### src/rtl/seg7_scan_mux.sv
// Three-digit multiplexed 7-segment driver with a frame-stable shadow value,
// inter-digit blanking gap and optional leading-zero suppression.
module seg7_scan_mux #(
    parameter int REFRESH_DIV    = 16384,
    parameter int BLANK_CYCLES   = 64,
    parameter int SEG_ACTIVE_LOW = 0,
    parameter int SEL_ACTIVE_LOW = 0
) (
    input  logic        clk,
    input  logic        rst,
    input  logic [11:0] digits_in,
    input  logic        load,
    input  logic        lz_en,
    output logic [2:0]  transistor,
    output logic [6:0]  d7sp,
    output logic        frame_start
);

    localparam int CNT_MAX = (REFRESH_DIV > BLANK_CYCLES) ? REFRESH_DIV : BLANK_CYCLES;
    localparam int CW      = $clog2(CNT_MAX);

    localparam logic [CW-1:0] SHOW_LAST  = CW'(REFRESH_DIV - 1);
    localparam logic [CW-1:0] BLANK_LAST = CW'(BLANK_CYCLES - 1);

    localparam logic [0:0] ST_SHOW  = 1'b0;
    localparam logic [0:0] ST_BLANK = 1'b1;

    // Pin polarity masks; internal logic is always active-high.
    localparam logic [6:0] SEG_XOR = (SEG_ACTIVE_LOW != 0) ? 7'h7f : 7'h00;
    localparam logic [2:0] SEL_XOR = (SEL_ACTIVE_LOW != 0) ? 3'h7 : 3'h0;

    logic [0:0]    state_r,   state_s;
    logic [1:0]    idx_r,     idx_s;
    logic [CW-1:0] cnt_r,     cnt_s;
    logic [11:0]   shadow_r,  shadow_s;
    logic [11:0]   staging_r, staging_s;
    logic          pending_r, pending_s;
    logic          frame_edge_s;
    logic [3:0]    digit_s;
    logic          blank_s;
    logic [6:0]    seg_s;
    logic [2:0]    sel_s;
    logic [6:0]    seg_r;
    logic [2:0]    sel_r;
    logic          fs_r;

    function automatic logic [6:0] seg_decode(input logic [3:0] val);
        logic [6:0] seg;
        case (val)
            4'd0:    seg = 7'b0111111;
            4'd1:    seg = 7'b0000110;
            4'd2:    seg = 7'b1011011;
            4'd3:    seg = 7'b1001111;
            4'd4:    seg = 7'b1100110;
            4'd5:    seg = 7'b1101101;
            4'd6:    seg = 7'b1111101;
            4'd7:    seg = 7'b0000111;
            4'd8:    seg = 7'b1111111;
            4'd9:    seg = 7'b1101111;
            default: seg = 7'b1000000;
        endcase
        return seg;
    endfunction

    // Next-state, load/shadow handoff and next output values.
    always_comb begin
        state_s      = state_r;
        idx_s        = idx_r;
        cnt_s        = cnt_r + {{(CW-1){1'b0}}, 1'b1};
        shadow_s     = shadow_r;
        staging_s    = staging_r;
        pending_s    = pending_r;
        frame_edge_s = 1'b0;

        if (load) begin
            staging_s = digits_in;
            pending_s = 1'b1;
        end else begin
            staging_s = staging_r;
        end

        case (state_r)
            ST_SHOW: begin
                if (cnt_r == SHOW_LAST) begin
                    state_s = ST_BLANK;
                    cnt_s   = '0;
                end else begin
                    state_s = ST_SHOW;
                end
            end
            ST_BLANK: begin
                if (cnt_r == BLANK_LAST) begin
                    state_s      = ST_SHOW;
                    cnt_s        = '0;
                    idx_s        = (idx_r == 2'd2) ? 2'd0 : idx_r + 2'd1;
                    frame_edge_s = (idx_r == 2'd2);
                end else begin
                    state_s = ST_BLANK;
                end
            end
            default: begin
                state_s = ST_BLANK;
                cnt_s   = '0;
                idx_s   = 2'd2;
            end
        endcase

        // Shadow only changes at the frame boundary so a frame never tears.
        if (frame_edge_s && (load || pending_r)) begin
            shadow_s  = load ? digits_in : staging_r;
            pending_s = 1'b0;
        end else begin
            shadow_s = shadow_r;
        end

        case (idx_s)
            2'd0:    digit_s = shadow_s[3:0];
            2'd1:    digit_s = shadow_s[7:4];
            2'd2:    digit_s = shadow_s[11:8];
            default: digit_s = 4'd0;
        endcase

        blank_s = lz_en && (((idx_s == 2'd2) && (shadow_s[11:8] == 4'd0)) ||
                            ((idx_s == 2'd1) && (shadow_s[11:4] == 8'd0)));

        if (state_s == ST_SHOW) begin
            sel_s = 3'b001 << idx_s;
            seg_s = blank_s ? 7'b0000000 : seg_decode(digit_s);
        end else begin
            sel_s = 3'b000;
            seg_s = 7'b0000000;
        end
    end

    // State, data and output registers.
    always_ff @(posedge clk) begin
        if (rst) begin
            state_r   <= ST_BLANK;
            idx_r     <= 2'd2;
            cnt_r     <= '0;
            shadow_r  <= 12'h000;
            staging_r <= 12'h000;
            pending_r <= 1'b0;
            sel_r     <= SEL_XOR;
            seg_r     <= SEG_XOR;
            fs_r      <= 1'b0;
        end else begin
            state_r   <= state_s;
            idx_r     <= idx_s;
            cnt_r     <= cnt_s;
            shadow_r  <= shadow_s;
            staging_r <= staging_s;
            pending_r <= pending_s;
            sel_r     <= sel_s ^ SEL_XOR;
            seg_r     <= seg_s ^ SEG_XOR;
            fs_r      <= frame_edge_s;
        end
    end

    assign transistor  = sel_r;
    assign d7sp        = seg_r;
    assign frame_start = fs_r;

endmodule

### config.mk
export PLATFORM = asap7
export DESIGN_NAME = seg7_scan_mux
export DESIGN_NICKNAME = d
export VERILOG_FILES = /design/src/rtl/seg7_scan_mux.sv
export SDC_FILE = /design/constraint.sdc
export NUM_CORES = 1
export LEC_CHECK = 0
export BUFFER_PORTS_ARGS = -buffer_cell BUFx2_ASAP7_75t_R
export CAP_MARGIN = 20
export CORE_ASPECT_RATIO = 0.75
export CORE_MARGIN = 3
export CORE_UTILIZATION = 64
export CORNER = TC
export DETAILED_ROUTE_END_ITERATION = 10
export GPL_TIMING_DRIVEN = 0
export PLACE_DENSITY = 0.95
export SYNTH_ARGS = -nofsm -noshare
export SYNTH_HDL_FRONTEND = slang
export SYNTH_SLANG_ARGS = --single-unit
### constraint.sdc
# times in ps, capacitances in fF
create_clock -name clk -period 820 [get_ports clk]
set_input_delay 0 -clock clk [delete_from_list [all_inputs] [get_ports clk]]
set_output_delay 0 -clock clk [all_outputs]
set_load 5 [all_outputs]
==> results.toml, run 1 <==
[routing]
vias = 3132
totalWireLength_um = 866
drt-initial-drc-count = 120
wl_per_cell_um = 2.005
drtPass1Iterations = 4
drcViolationCount = 0
ant_nets = 0
avgViaCountPerCell = 7.250

[power_and_ir_drop]
ir_drop_mv = 0.9244
netSwitchingFraction = 0.2465
power_frac_seq = 0.622
cellInternalPower_w = 0.00009454
clkPwrFrac = 0.255
p_switching_w = 0.00003094
powerDensity_nw_per_um2 = 2628
p_leak_nw = 46.34
combinationalPowerShare = 0.123

[yosys]
synthesis.nets = 335
postSynthCellCount = 319
yosysWarnings = 1
synth_seq_cells = 53
netlist_area_um2 = 41.58
ys_types = 36
ys_seq_area_frac = 0.3717
synth.avg_cell_area_um2 = 0.1304

[global_route]
global_route.usage.m2 = 0.1212
use_m4 = 0.01836
grt_overflow_total = 0
grt_util_m3 = 0.1008
grt_use_total = 0.05305
grt_pass1_vias = 2798
grt_busiest_layer = "M2"
grt_start_max_net_pins = 15
grt_pass1_wl_um = 1366

[status]
status = "finished, final reports clean"

[worst_setup_path]
crit_type = "reg -> reg"
end_kind = "flip-flop"
worstRegToRegCells = 9
crit_fanout = 8
worstPathRequired_ps = 881
worst-endpoint-arrival_ps = 449
start_kind = "flip-flop"

[cts]
cts_tree = "done"
postCtsSetupBuffers = 0
ctsRootBufferMaster = "BUFx2"
cts_sinks = 53
cts.path.max_buffers = 2
htreeDepth = 2
clkTransAtPathRegs_ps = 41
cts_made_buffers = 5
clock_latency_ps = 59

[flow_run]
drv_cap = 0

[final_layout]
drive_gt1_frac = 0.4479
antenna_cells = 0
syn_to_final_growth_pct = 14.87
nets = 400
num-fill-cells = 241

[worst_hold_path]
hold_class = "in -> reg"
hold_depth = 5

[timing]
fin_hold_ws_ps = 7.888
finalCriticalPeriod_ps = 387.7
setup_ws_ps = 432.3
worstMarginPinSlew_ps = 64.21
drv_slew = 0
tns_ps = 0
final_hold_viol_count = 0
setup_viol_count_final = 0
skew_ps = 5.987
relSlewSlack = 0.7993
rsz0062_at_grt = "no"
finalCritPeriodShare = 0.4729
max_freq_ghz = 2.579

[floorplan]
initial_utilization = 0.6949
die_w_um = 15.31
io_pins = 27
core_area_um2 = 59.84
die-area_um2 = 198.7
fp.dieH_um = 12.98
std_cell_rows = 24

[placement]
place_ws_ps = 435.0
dp_hpwl_um = 625
numPortBuffers = 25
gp_congestion = 0.5741
[sequential cells by signal, indices dropped and copies added (netlist names), 2 cells and up]
register    flops
d7sp            7
idx_r           2
transistor      3
cnt_r          14
shadow_r       12
staging_r      12
[final cells by class]
type	count	area [um2]	area share
multi-input combinational	218	23.36	0.4890
sequential	53	15.45	0.3236
timing repair buffer	58	4.228	0.08852
inverter	32	1.400	0.02930
tap	48	1.400	0.02930
buffer	16	1.371	0.02869
clock buffer	7	0.5540	0.01160
[layer usage]
layer / vias to the layer above / wire length (um)
M1: 1233 / -
M2: 1619 / 310
M3: 246 / 395
M4: 34 / 119
M5: 0 / 40
M6: 0 / 0
M7: - / 0
[worst max-delay path, cell delays in order (launching register included)]
cell,delay [ps]
DFFHQNx1,75
OR4x1,45
BUFx6f,24
OR4x2,57
OA31x2,29
OA21x2,29
OA211x2,39
AO22x2,32
OA21x2,23
OA211x2,37
[power by group through the flow]
| stage | registers, W | clock network [W] | logic, W |
|---|---|---|---|
| floorplan | 0.0000815 | 0 | 0.00000987 |
| global placement | 0.0000816 | 0 | 0.0000122 |
| detailed placement | 0.0000816 | 0 | 0.0000124 |
| CTS | 0.0000781 | 0.0000321 | 0.0000149 |
| global route | 0.0000781 | 0.0000341 | 0.0000160 |
| finish | 0.0000781 | 0.0000320 | 0.0000155 |
[cell usage after synthesis (all sizes together)]
cell type | n | area [um2]
AND2 | 26 | 2.274
AOI211 | 3 | 0.5249
AOI22 | 3 | 0.4374
AOI221 | 2 | 0.4082
OR5 | 2 | 0.2333
OA33 | 1 | 0.1458
NOR3 | 2 | 0.4520
AND5 | 5 | 0.7582
OA31 | 5 | 1.094
AND4 | 1 | 0.1021
AND3 | 12 | 1.050
OAI21 | 7 | 0.8165
OR3 | 9 | 0.7873
NAND2 | 39 | 3.412
AO221 | 3 | 0.4374
OA211 | 23 | 2.683
AO211 | 1 | 0.2333
BUF | 16 | 1.371
XOR2 | 4 | 0.6415
OR4 | 3 | 0.3208
OR2 | 4 | 0.4082
AO21 | 14 | 1.225
AO22 | 5 | 0.6707
AOI21 | 2 | 0.2333
DFFHQN | 53 | 15.45
INV | 32 | 1.400
OA21 | 23 | 2.347
NOR2 | 19 | 1.662
[worst paths after layout]
kind / end / startpoint / slack [ps]
worst max-delay path: d7sp[4]$_SDFF_PP0_ / cnt_r[0]$_SDFF_PP0_ / 432
worst min-delay path: transistor[0]$_SDFF_PP0_ / rst / 8
worst max register to register: d7sp[4]$_SDFF_PP0_ / cnt_r[0]$_SDFF_PP0_ / 432
worst min register to register: cnt_r[5]$_SDFF_PP0_ / cnt_r[5]$_SDFF_PP0_ / 63
[cells by family after synthesis]
group | synth area share
flops | 0.3717
simple gates | 0.2756
buf+inv | 0.06662
xor+xnor | 0.01543
compound gates | 0.2707
[repair_timing]
action	in CTS	in global routing
hold buffers	32	1
hold endpoints to repair	26	3
gates resized for setup	0	0
[metrics by stage]
| stage | instances | area, um2 | power, W | util |
|---|---|---|---|---|
| 2_1_floorplan | 319 | 41.58 | 0.00009135 | - |
| 3_3_place_gp | 392 | 44.80 | 0.00009374 | 0.7488 |
| 3_5_place_dp | 392 | 44.80 | 0.00009396 | 0.7488 |
| 4_1_cts | 431 | 47.69 | 0.0001251 | 0.7970 |
| 5_1_grt | 432 | 47.76 | 0.0001282 | 0.7982 |
| 6_report | 432 | 47.76 | 0.0001255 | 0.7982 |
[layout by cell type (no fill, tap or decap), drive strengths merged, types with 7 or more instances in the layout]
cell type   n
NOR2       19
AND2       26
DFFHQN     53
OA21       23
BUF        81
OA211      23
INV        32
OAI21       7
AND3       12
NAND2      39
OR3         9
AO21       14
Note: power is estimated with default switching activity, not from simulation.
==> run 2, diff against run 1 <==
- ABC_AREA: not set -> 1
- CORE_UTILIZATION: 64 -> 60
- PLACE_DENSITY: 0.95 -> 0.91
- clock period: 820 -> 370 ps (I/O delays scaled with it)
==> run 2 against run 1 <==
Effect of this change: the run now ends with setup timing unresolved; largest cell class unchanged; critical path depth is 5 higher; setup slack worse by 440 ps; largest power group unchanged; flip-flop and latch count stayed put.
==> results.toml, run 2 <==
[yosys]
yosysWarnings = 1
ys_seq_area_frac = 0.3265
synth.avg_cell_area_um2 = 0.1304
postSynthCellCount = 363
netlist_area_um2 = 47.34
synth_top_area_cell = "DFFHQNx1"
async_flop_share = 0
synth_seq_cells = 53
synth_top_cell_area_share = 0.3265
synth_ff_type = "DFFHQNx1"
synth.most_common_cell = "NOR2x1"
yosys-top-cells-area = "DFFHQNx1 33%, NOR2x1 12%, OAI21x1 6.4%"
ys_types = 29
synth_common_cells = "64 x NOR2x1, 53 x DFFHQNx1, 43 x INVx1, 26 x NAND2x1, 26 x OAI21x1"
synthesis.nets = 379

[power_and_ir_drop]
p_leak_nw = 56.00
ir_drop_mv = 3.451
power_w = 0.0003070
powerDensity_nw_per_um2 = 5447

[global_route]
grt_overflow_total = 0
grt_use_total = 0.04690
grt_start_max_net_pins = 18
grt_pass1_wl_um = 1406
grt_pass1_vias = 3064

[routing]
dr_wl_m3_um = 392
drtPass1Iterations = 4
wl_per_cell_um = 1.674
ant_nets = 0
drt-initial-drc-count = 53
avgViaCountPerCell = 6.257
vias = 3166
m2_length_um = 343
totalWireLength_um = 847
wl_m4_um = 101
drcViolationCount = 0

[cts]
cts_sinks = 53
cts_tree = "done"
clkTransAtPathRegs_ps = 56
cts.path.max_buffers = 2
ctsRootBufferMaster = "BUFx2"
clock_latency_ps = 63
cts_made_buffers = 5
htreeDepth = 2

[final_layout]
largest_reg_flops = 14
num-fill-cells = 338
drive_gt1_frac = 0.3938
final_common_cell = "BUFx2"
syn_to_final_growth_pct = 19.06
mostFrequentLayoutCells = "69 x BUFx2, 64 x NOR2x1, 52 x DFFHQNx1, 42 x INVx1"
nets = 467
final_cell_count_no_fill = 506
multi_input_area_um2 = 28.23
antenna_cells = 0
regMostFlops = "cnt_r"
seq_area_um2 = 15.47
reg.largest.list = "cnt_r: 14 flops, shadow_r: 12 flops, staging_r: 12 flops"

[timing]
rsz0062_at_grt = "yes"
final_hold_viol_count = 0
relSlewSlack = 0.8031
worstMarginPinSlew_ps = 63.02
setup_ws_ps = -6.471
max_freq_ghz = 2.656
drv_slew = 0
skew_ps = 9.055
finalCritPeriodShare = 1.017
setup_viol_count_final = 7
finalCriticalPeriod_ps = 376.5

[worst_setup_path]
worst-endpoint-arrival_ps = 422
worstSetupStartpoint = "cnt_r[3]$_SDFF_PP0_"
start_kind = "flip-flop"
crit_type = "reg -> reg"
crit_fanout = 6
worstPathRequired_ps = 416
end_kind = "flip-flop"
reg2reg_from = "cnt_r[3]$_SDFF_PP0_"

[floorplan]
std_cell_rows = 27
die_w_um = 16.26
io_pins = 27
initial_utilization = 0.6363
fp.dieH_um = 13.69
die-area_um2 = 222.6
core_area_um2 = 74.40

[placement]
dp_cells = 442
gp_congestion = 0.5697
place_ws_ps = -20.02
dp_hpwl_um = 625.3
numPortBuffers = 25

[status]
violations = "setup timing"
status = "finished with violations"

[worst_hold_path]
hold_class = "in -> reg"
hold_start = "digits_in[7]"

[flow_run]
drv_cap = 0
[run 2: cell types whose count changed after synthesis, moves of 11 or more]
cell	change
AND2x2	-15
INVx1	+11
NAND2x1	-13
NAND2x2	+18
NOR2x1	+45
NOR2x2	+19
NOR3x1	+11
OA211x2	-23
OA21x2	-16
OAI21x1	+19
[run 2: area by class of cell]
| class | count | area share |
|---|---|---|
| Sequential cell | 53 | 0.2744 |
| Buffer | 13 | 0.02509 |
| Multi-Input combinational cell | 247 | 0.5008 |
| Tap cell | 54 | 0.02794 |
| Inverter | 50 | 0.04113 |
| Timing Repair Buffer | 81 | 0.1133 |
| Clock buffer | 6 | 0.01423 |
| Clock inverter | 2 | 0.003104 |
[run 2: critical path: stages, from the launching register on]
cell and delay (ps):
DFFHQNx1 73, NOR2x2 18, NAND2x2 26, NOR2x2 27, NAND3x2 31, BUFx6f 27, BUFx12f 19, OAI21x1 14
OAI21x1 14, INVx1 16, NAND3x1 17, OAI21x1 13, AOI21x1 21, NAND2x2 29, NOR2x2 13
[run 2: routing by layer]
layer / share of wire / track usage
M5: 0.0094 / 0.008070
M4: 0.12 / 0.02103
M3: 0.46 / 0.08977
M2: 0.40 / 0.1079
M7: 0 / 0
M6: 0 / 0
[run 2: kinds of logic (layout without fill, tap and decap cells)]
group                     count (synthesis)  after routing  share of synthesized area
buffers and inverters                    63            152                    0.07853
DFF                                      53             53                     0.3265
AOI/OAI and AO/OA                        62             62                     0.1401
xor gates and xnor gates                  2              2                   0.006775
and+or+nand+nor                         183            183                     0.4481
[run 2: per-stage QoR]
| step | instance area [um2] | TNS, ps | hold WS (ps) | util |
|---|---|---|---|---|
| after floorplan | 47.34 | 0 | 23.86 | - |
| after global placement | 50.74 | -76.97 | 38.54 | 0.6820 |
| after detailed placement | 50.74 | -107.2 | 38.46 | 0.6820 |
| after CTS | 56.26 | -37.26 | 1.059 | 0.7562 |
| after global routing | 56.37 | -146.0 | 4.514 | 0.7576 |
| final | 56.37 | -35.19 | 2.673 | 0.7576 |
[run 2: what timing repair did]
item,4_1_cts,5_1_grt
endpoints found under the hold margin,24,0
setup buffers,22,1
gates cloned,1,0
setup endpoints to repair,7,7
resized for setup,2,1
pin swaps,4,7
hold buffers,32,0
[run 2: path summary, 6_finish.rpt]
kind	end	cells after the start	slack (ps)
setup / recovery	d7sp[2]$_SDFF_PP0_	14	-6
hold / removal	staging_r[7]$_SDFF_PP0_	6	3
hold reg to reg	cnt_r[3]$_SDFF_PP0_	2	68
setup reg to reg	d7sp[2]$_SDFF_PP0_	14	-6
[run 2: power breakdown]
group          leakage (nW)  total [W]  internal (W)  switching (W)
clock                  1.26   0.000102     0.0000437      0.0000583
sequential             11.8   0.000173      0.000171     0.00000153
combinational          43.0  0.0000322     0.0000139      0.0000183
==> run 3, diff against run 2 <==
- REMOVE_ABC_BUFFERS: not set -> 1
==> run 3 against run 2 <==
Effect of this change: worst hold slack improved by 0.62 ps; count of clock-buffer cells in the layout up 1; clock skew is 2.3 ps lower; highest routed layer unchanged; critical path type unchanged; the run still ends with setup timing unresolved.
==> results.toml, run 3 (same netlist as run 2, synthesis figures left out) <==
[final_layout]
regMostFlops = "cnt_r"
reg.largest.list = "cnt_r: 14 flops, shadow_r: 12 flops, staging_r: 12 flops"
final_common_cell = "NOR2x1"
num-fill-cells = 305
drive_gt1_frac = 0.4089
mostFrequentLayoutCells = "63 x NOR2x1, 55 x BUFx2, 49 x DFFHQNx1, 41 x INVx1, 34 x BUFx3"
antenna_cells = 0
multi_input_area_um2 = 28.66
largest_reg_flops = 14
nets = 466
fin_area_um2 = 56.93
syn_to_final_growth_pct = 20.27
seq_area_um2 = 15.51

[floorplan]
io_pins = 27
die-area_um2 = 222.6
std_cell_rows = 27
initial_utilization = 0.6363
core_area_um2 = 74.40
fp.dieH_um = 13.69
die_w_um = 16.26

[worst_setup_path]
crit_cells = 14
worstPathCellList = "BUFx3 > NAND2x1 > NOR2x1 > NAND2x2 > INVx3 > NAND2x2 > OAI21x1 > NOR2x2 > OAI21x1 > NAND3x1 > OAI21x1 > NOR2x1 > NOR2x1 > NOR2x2"
worstPathRequired_ps = 418
crit_type = "reg -> reg"
worst-endpoint-arrival_ps = 426
crit_fanout = 6
cp_slowest_cell = "DFFHQNx1"
crit_buf_inv = 2
end_kind = "flip-flop"
cpLargestDelayFamily = "simple AND/OR/NAND/NOR gates"
slowest_delay_ps = 72
worstRegToRegCells = 14
start_kind = "flip-flop"

[worst_hold_path]
hold_depth = 5
hold_class = "in -> reg"

[cts]
ctsRootBufferMaster = "BUFx2"
htreeDepth = 2
cts_made_buffers = 5
cts_sinks = 53
cts_tree = "done"
clock_latency_ps = 60
clkTransAtPathRegs_ps = 47
cts.path.max_buffers = 2

[routing]
drtPass1Iterations = 4
wl_per_cell_um = 1.794
avgViaCountPerCell = 6.319
drcViolationCount = 0
ant_nets = 0
vias = 3185
totalWireLength_um = 904
drt-initial-drc-count = 46

[global_route]
grt_overflow_total = 0
grt_pass1_vias = 3101
grt_start_max_net_pins = 26
grt_pass1_wl_um = 1470
grt_use_total = 0.04949

[placement]
placed_area_um2 = 49.40
gp_congestion = 0.5513
place_ws_ps = -57.37
numPortBuffers = 26
dp_hpwl_um = 583.8

[timing]
final_hold_viol_count = 0
relSlewSlack = 0.4847
skew_ps = 6.748
worstMarginPinSlew_ps = 164.9
drv_slew = 0
setup_viol_count_final = 7
finalCriticalPeriod_ps = 378.5
rsz0062_at_grt = "yes"
setup_ws_ps = -8.500
finalCritPeriodShare = 1.023
max_freq_ghz = 2.642

[power_and_ir_drop]
ir_drop_mv = 3.700
powerDensity_nw_per_um2 = 5283
p_leak_nw = 58.56

[status]
status = "finished with violations"
violations = "setup timing"

[flow_run]
drv_cap = 0
run 3: worst register-to-register path: cells and delay by family, from the launching register on:
kind	cells	stage delay, ps
buffers and inverters	2	44
flip-flops	1	72
AND/OR/NAND/NOR	9	182
AO/OA/AOI/OAI	3	70
run 3: where the power goes:
part | internal (W) | switching, W | total (W)
Clock | 0.0000455 | 0.0000531 | 0.0000986
Combinational | 0.0000119 | 0.0000174 | 0.0000293
Sequential | 0.000171 | 0.00000155 | 0.000173
Total | 0.000229 | 0.0000721 | 0.000301
run 3: area by class of cell:
cell class,count,share of cell area
Inverter,50,0.04097
Tap cell,54,0.02766
Timing Repair Buffer,93,0.1393
Clock buffer,7,0.01613
Multi-Input combinational cell,247,0.5035
Sequential cell,53,0.2725
run 3: stage by stage:
stage / hold WS [ps] / TNS, ps / std cells / total power (W) / utilization
global placement: 43.61 / -364.6 / 430 / 0.0002034 / 0.6639
finish: 3.297 / -36.41 / 504 / 0.0003008 / 0.7652
CTS: 1.192 / 0 / 497 / 0.0002995 / 0.7537
floorplan: -2.786 / -158.2 / 350 / 0.0001973 / -
detailed placement: 44.37 / -381.0 / 430 / 0.0002038 / 0.6639
global route: 1.956 / -130.5 / 504 / 0.0003070 / 0.7652
run 3: layer usage:
metal / wire [um] / part of all wire / GRT usage
M2: 346 / 0.38 / 0.1142
M6: 0 / 0 / 0
M4: 113 / 0.13 / 0.02138
M3: 422 / 0.47 / 0.09160
M5: 22 / 0.024 / 0.01298
M7: 0 / 0 / 0
run 3: worst paths after layout:
| kind | slack [ps] | start | to |
|---|---|---|---|
| worst max-delay path | -8 | cnt_r[13]$_SDFF_PP0_ | d7sp[3]$_SDFF_PP0_ |
| worst min-delay path | 3 | digits_in[5] | staging_r[5]$_SDFF_PP0_ |
| worst max register to register | -8 | cnt_r[13]$_SDFF_PP0_ | d7sp[3]$_SDFF_PP0_ |
| worst min register to register | 68 | cnt_r[3]$_SDFF_PP0_ | cnt_r[3]$_SDFF_PP0_ |
run 3: repair_timing:
| item | CTS | global route |
|---|---|---|
| hold buffers | 23 | 1 |
| pin swaps | 22 | 11 |
| resized for setup | 10 | 5 |
| setup buffers | 37 | 6 |
| setup endpoints to repair | 7 | 9 |
| endpoints found under the hold margin | 12 | 2 |
